<file path="src/rtl/arb_rr_lock.sv">
// rtl/arb_rr_lock.sv - round-robin arbiter with packet locking and stall watchdog
module arb_rr_lock #(
  parameter int WIDTH   = 4,
  parameter int IDX_W   = $clog2(WIDTH),
  parameter int LOCK_TO = 16,
  parameter int TO_W    = $clog2(LOCK_TO + 1)
) (
  input  logic             clk,
  input  logic             rst_n,
  input  logic [WIDTH-1:0] req_vld,
  input  logic [WIDTH-1:0] req_last,
  output logic [WIDTH-1:0] req_rdy,
  output logic             out_vld,
  input  logic             out_rdy,
  output logic             out_last,
  output logic [WIDTH-1:0] out_owner,
  output logic [IDX_W-1:0] out_idx,
  output logic [WIDTH-1:0] prio,
  output logic             busy,
  output logic             err_timeout
);

  typedef enum logic {IDLE, LOCK} state_t;

  state_t             state, state_nxt;
  logic [WIDTH-1:0]   prio_nxt, owner_nxt;
  logic [TO_W-1:0]    wd, wd_nxt;
  logic [2*WIDTH-1:0] dv, diff, gnt2;
  logic [WIDTH-1:0]   winner, rot;
  logic               own_vld;

  // Subtracting the pointer from the doubled request vector clears everything
  // below the first request at or circularly after prio.
  assign dv      = {req_vld, req_vld};
  assign diff    = dv - {{WIDTH{1'b0}}, prio};
  assign gnt2    = dv & ~diff;
  assign winner  = gnt2[WIDTH-1:0] | gnt2[2*WIDTH-1:WIDTH];
  assign rot     = {out_owner[WIDTH-2:0], out_owner[WIDTH-1]};
  assign own_vld = |(req_vld & out_owner);
  assign busy    = (state == LOCK);

  always_comb begin
    out_idx = '0;
    for (int i = 0; i < WIDTH; i++) begin
      if (out_owner[i]) out_idx = out_idx | IDX_W'(i);
    end
  end

  always_comb begin
    state_nxt   = state;
    prio_nxt    = prio;
    owner_nxt   = out_owner;
    wd_nxt      = wd;
    out_vld     = 1'b0;
    out_last    = 1'b0;
    req_rdy     = '0;
    err_timeout = 1'b0;
    case (state)
      IDLE: begin
        if (|req_vld) begin
          state_nxt = LOCK;
          owner_nxt = winner;
          wd_nxt    = '0;
        end
      end
      LOCK: begin
        out_vld  = own_vld;
        out_last = |(req_last & req_vld & out_owner);
        req_rdy  = out_owner & {WIDTH{out_rdy}};
        if (own_vld && out_rdy && out_last) begin
          state_nxt = IDLE;
          owner_nxt = '0;
          prio_nxt  = rot;
          wd_nxt    = '0;
        end else if (own_vld) begin
          wd_nxt = '0;
        end else if (wd == TO_W'(LOCK_TO - 1)) begin
          state_nxt   = IDLE;
          owner_nxt   = '0;
          prio_nxt    = rot;
          wd_nxt      = '0;
          err_timeout = 1'b1;
        end else begin
          wd_nxt = wd + 1'b1;
        end
      end
      default: state_nxt = IDLE;
    endcase
    // Nothing may be accepted or flagged while reset is being sampled.
    if (!rst_n) begin
      out_vld     = 1'b0;
      out_last    = 1'b0;
      req_rdy     = '0;
      err_timeout = 1'b0;
    end
  end

  always_ff @(posedge clk) begin
    if (!rst_n) begin
      state     <= IDLE;
      prio      <= WIDTH'(1);
      out_owner <= '0;
      wd        <= '0;
    end else begin
      state     <= state_nxt;
      prio      <= prio_nxt;
      out_owner <= owner_nxt;
      wd        <= wd_nxt;
    end
  end

endmodule

</file>
<file path="config.mk">
export PLATFORM = ihp-sg13g2
export DESIGN_NAME = arb_rr_lock
export DESIGN_NICKNAME = d
export VERILOG_FILES = /design/src/rtl/arb_rr_lock.sv
export SDC_FILE = /design/constraint.sdc
export NUM_CORES = 1
export LEC_CHECK = 0
export BUFFER_PORTS_ARGS = -buffer_cell sg13g2_buf_2
export CAP_MARGIN = 15
export CORE_AREA = 17 17 80 83
export CTS_CLUSTER_SIZE = 4
export DETAILED_ROUTE_END_ITERATION = 7
export DIE_AREA = 0 0 97 100
export PLACE_DENSITY = 0.69
export SKIP_LAST_GASP = 1
export SYNTH_ARGS = -nofsm -noshare
export SYNTH_HDL_FRONTEND = slang
export SYNTH_SLANG_ARGS = --single-unit
</file>
<file path="constraint.sdc">
create_clock -name clk -period 2.3 [get_ports clk]
set_clock_uncertainty 0.1 [all_clocks]
set_input_delay 0.46 -clock clk [delete_from_list [all_inputs] [get_ports clk]]
set_output_delay 0.46 -clock clk [all_outputs]
set_load 0.02 [all_outputs]
</file>
==> reports/qor.txt <==
Share of the clock period used by the worst path -> 76.26%
Power density of the placed cells -> 224.2 nW/µm²
Maximum number of pins on one net before global-route repair -> 9
Number of cells on the worst reg-to-reg path -> 6
Detailed-route via count -> 1041
Max-cap violation count -> 0
Portion of synthesized cell area occupied by the leading cell type -> 39.63%
Sequential element share of the synthesized area -> 39.63%
I/O pin count -> 29
Total Power -> 0.0004670 W
ANT nets after route -> 0
Horizontal die dimension -> 97 µm
Number of warnings printed during yosys synthesis -> 1
End of the worst register-to-register path -> prio[0]
Per-cell routed wire length -> 22.67 µm
Clock tree sinks -> 14
Number of buffers inserted by post-CTS setup repair -> 0
Synth area leader -> dfrbpq_1
Dominant combinational cell family by area after synthesis -> simple AND/OR/NAND/NOR gates
Syn_area_per_cell -> 13.63 µm²
Kind of start point of the critical path -> input pin
Worst min path class -> flip-flop to flip-flop
Mapped cell area -> 1731 µm²
Die span in y -> 100 µm
Number of nets in the layout -> 183
Normalized max-slew margin -> 87.65%
Routing layer with the top usage in global route -> Metal2
Clock root buffer master -> buf_2
Highest attainable clock frequency -> 570.1 MHz
Flop2flop setup slack -> 950 ps
Half-perimeter wire length after placement -> 3139 µm
Result of the run -> completed
Hold bufs inserted after CTS -> 0
Synth top area cells -> dfrbpq_1, o21ai_1, a21oi_1
First-pass iteration count of the detailed router -> 4
Highest ir drop seen on vdd -> 1.564 mV
Synthesized-area fraction occupied by and/or/nand/nor cells -> 34.49%
Type of element capturing the critical path -> output port
CTS tree -> built
Clk Latency, worst-skew pair -> 180 ps
Count of input and output buffers -> 28
Critical path required time -> 1740 ps
First-pass GRT wire length -> 6372 µm
Vias in the first global route -> 1043
Ratio of cells with drive above 1 in the final layout -> 19.41%
Overall global routing resource usage -> 5.995%
GP Congestion -> 0.5163
Clock transition time at the flip-flop clock pins of the worst setup and hold paths -> 80 ps
GRT overflow -> 0
Layout-stage area growth over the synthesis result -> 20.34%
Core area -> 3774 µm²
Arrival time of data at the critical path endpoint -> 1190 ps
Count of final max-slew check failures -> 0
Post-synthesis register bit count -> 14
Antenna violations before repair -> 0
Final instance count without filler cells -> 170
Final total negative setup slack -> 0 ps
Crit Path Category -> input pin to output port
CTS max path bufs -> 2
Crit path from -> req_vld[1]
Destination of the critical timing path -> err_timeout
Most used DFF post-synth -> dfrbpq_1
Proportion of synthesized area in mux cells -> 1.048%
Ant diodes -> 0
Pins over their fanout limit -> 0
Leakage -> 111.9 nW
Final critical-path required period -> 1754 ps
Post-synth cell types -> 27
Die area -> 9700 µm²
Number of failing setup endpoints in the final timing report -> 0
Largest driver fanout on the critical path -> 7
Startpoint of the worst register-to-register path -> out_owner[2]
GRT Metal4 Usage -> 0%
Level count of the clock H-tree -> 1
Placed Cells -> 167
Vias/cell -> 6.124
Effective utilization at floorplan -> 45.87%
Global Route Metal3 Usage -> 9.267%
Final hold vios -> 0
Number of violations reported at the end of detailed-routing iteration 0 -> 156
Worst-Margin Slew -> 309.6 ps
Unrepaired setup endpoints after global routing -> no
Inserted tap cell count -> 0
Number of cells produced by synthesis -> 127
Residual DRC count -> 0
Total clock buffers created by CTS -> 3
Post-synthesis compound-gate area fraction -> 19.17%
Standard-cell rows -> 16
Share of the synthesized netlist area taken by xor and xnor gates -> 0.8387%
Cells resized by post-CTS repair -> 0
Post-Route WL -> 3854 µm
Metal2 usage in global routing -> 15.66%
## cells in the mapped netlist, drive strengths merged, types with 3 or more instances
| library cell | count |
|---|---|
| nor2b | 9 |
| a21oi | 10 |
| nor2 | 9 |
| buf | 3 |
| dfrbpq | 14 |
| nor3 | 4 |
| nand2 | 12 |
| o21ai | 16 |
| or2 | 4 |
| and2 | 8 |
| nand2b | 4 |
| a22oi | 5 |
| inv | 7 |
| nand3 | 8 |
## cell usage in the layout (no fill, tap or decap), types with 2 or more instances in the layout
master,netlist,routed
a22oi_1,5,5
nand2_1,12,12
nand3_1,8,8
inv_1,7,7
dfrbpq_1,14,14
nor2_1,9,9
a221oi_1,2,2
tiehi,1,14
buf_1,0,2
nor2b_1,9,9
o21ai_1,16,16
and2_1,8,8
nor3_1,3,3
buf_2,1,31
nand2b_1,4,4
nand3b_1,2,2
a21oi_1,10,10
and3_1,2,2
or2_1,4,4
## stage by stage
stage	utilization, %	hold slack [ps]	instance area, µm²	setup slack, ps
after floorplan	-	153.7	1825	762.4
after global placement	54.47	165.9	2056	600.4
after detailed placement	54.47	168.5	2056	571.2
after CTS	55.19	192.6	2083	564.1
after global routing	55.19	219.1	2083	487.3
final	55.19	192.8	2083	546.0
## worst max-delay path, cell delays in order
cell and delay, ps:
buf_2 90, a22oi_1 190, and4_1 220, nor2b_1 110, buf_2 120
## power by group
part / switching [W] / internal, W / total [W]
Sequential: 0.00000659 / 0.000329 / 0.000336
Clock: 0.0000497 / 0.0000264 / 0.0000762
Combinational: 0.0000332 / 0.0000216 / 0.0000548
## flip-flops by register name (all words and copies together) (netlist names)
name / cells
wd: 5
busy: 1
out_owner: 4
prio: 4
## kinds of logic (layout without fill, tap and decap cells)
family / after synthesis / in the layout
buffers and inverters: 10 / 40
flip-flops: 14 / 14
XOR/XNOR: 1 / 1
AND/OR/NAND/NOR: 66 / 66
multiplexers: 1 / 1
other: 1 / 14
AO/OA/AOI/OAI: 34 / 34
## how the worst min path moves through the flow
stage,startpoint,to,slack [ps],cells after the start
2_1_floorplan,wd[4],wd[4],150,2
3_3_place_gp,wd[4],wd[4],170,2
3_5_place_dp,wd[4],wd[4],170,2
4_1_cts,wd[4],wd[4],190,2
5_1_grt,wd[4],wd[4],220,2
6_report,wd[4],wd[4],190,2
## layer usage
metal   share of wire (%)  wire [µm]
Metal4                5.8        222
Metal5               0.34         13
Metal3                 45       1729
Metal2                 49       1888
## cell type report
type,instances,area [µm²]
Fill cell,228,1691
Multi-Input combinational cell,102,961.6
Sequential cell,14,685.8
Timing Repair Buffer,30,268.5
Tie cell,14,101.6
Inverter,7,38.10
Clock buffer,3,27.22
Power figures use the tool's default switching activity.
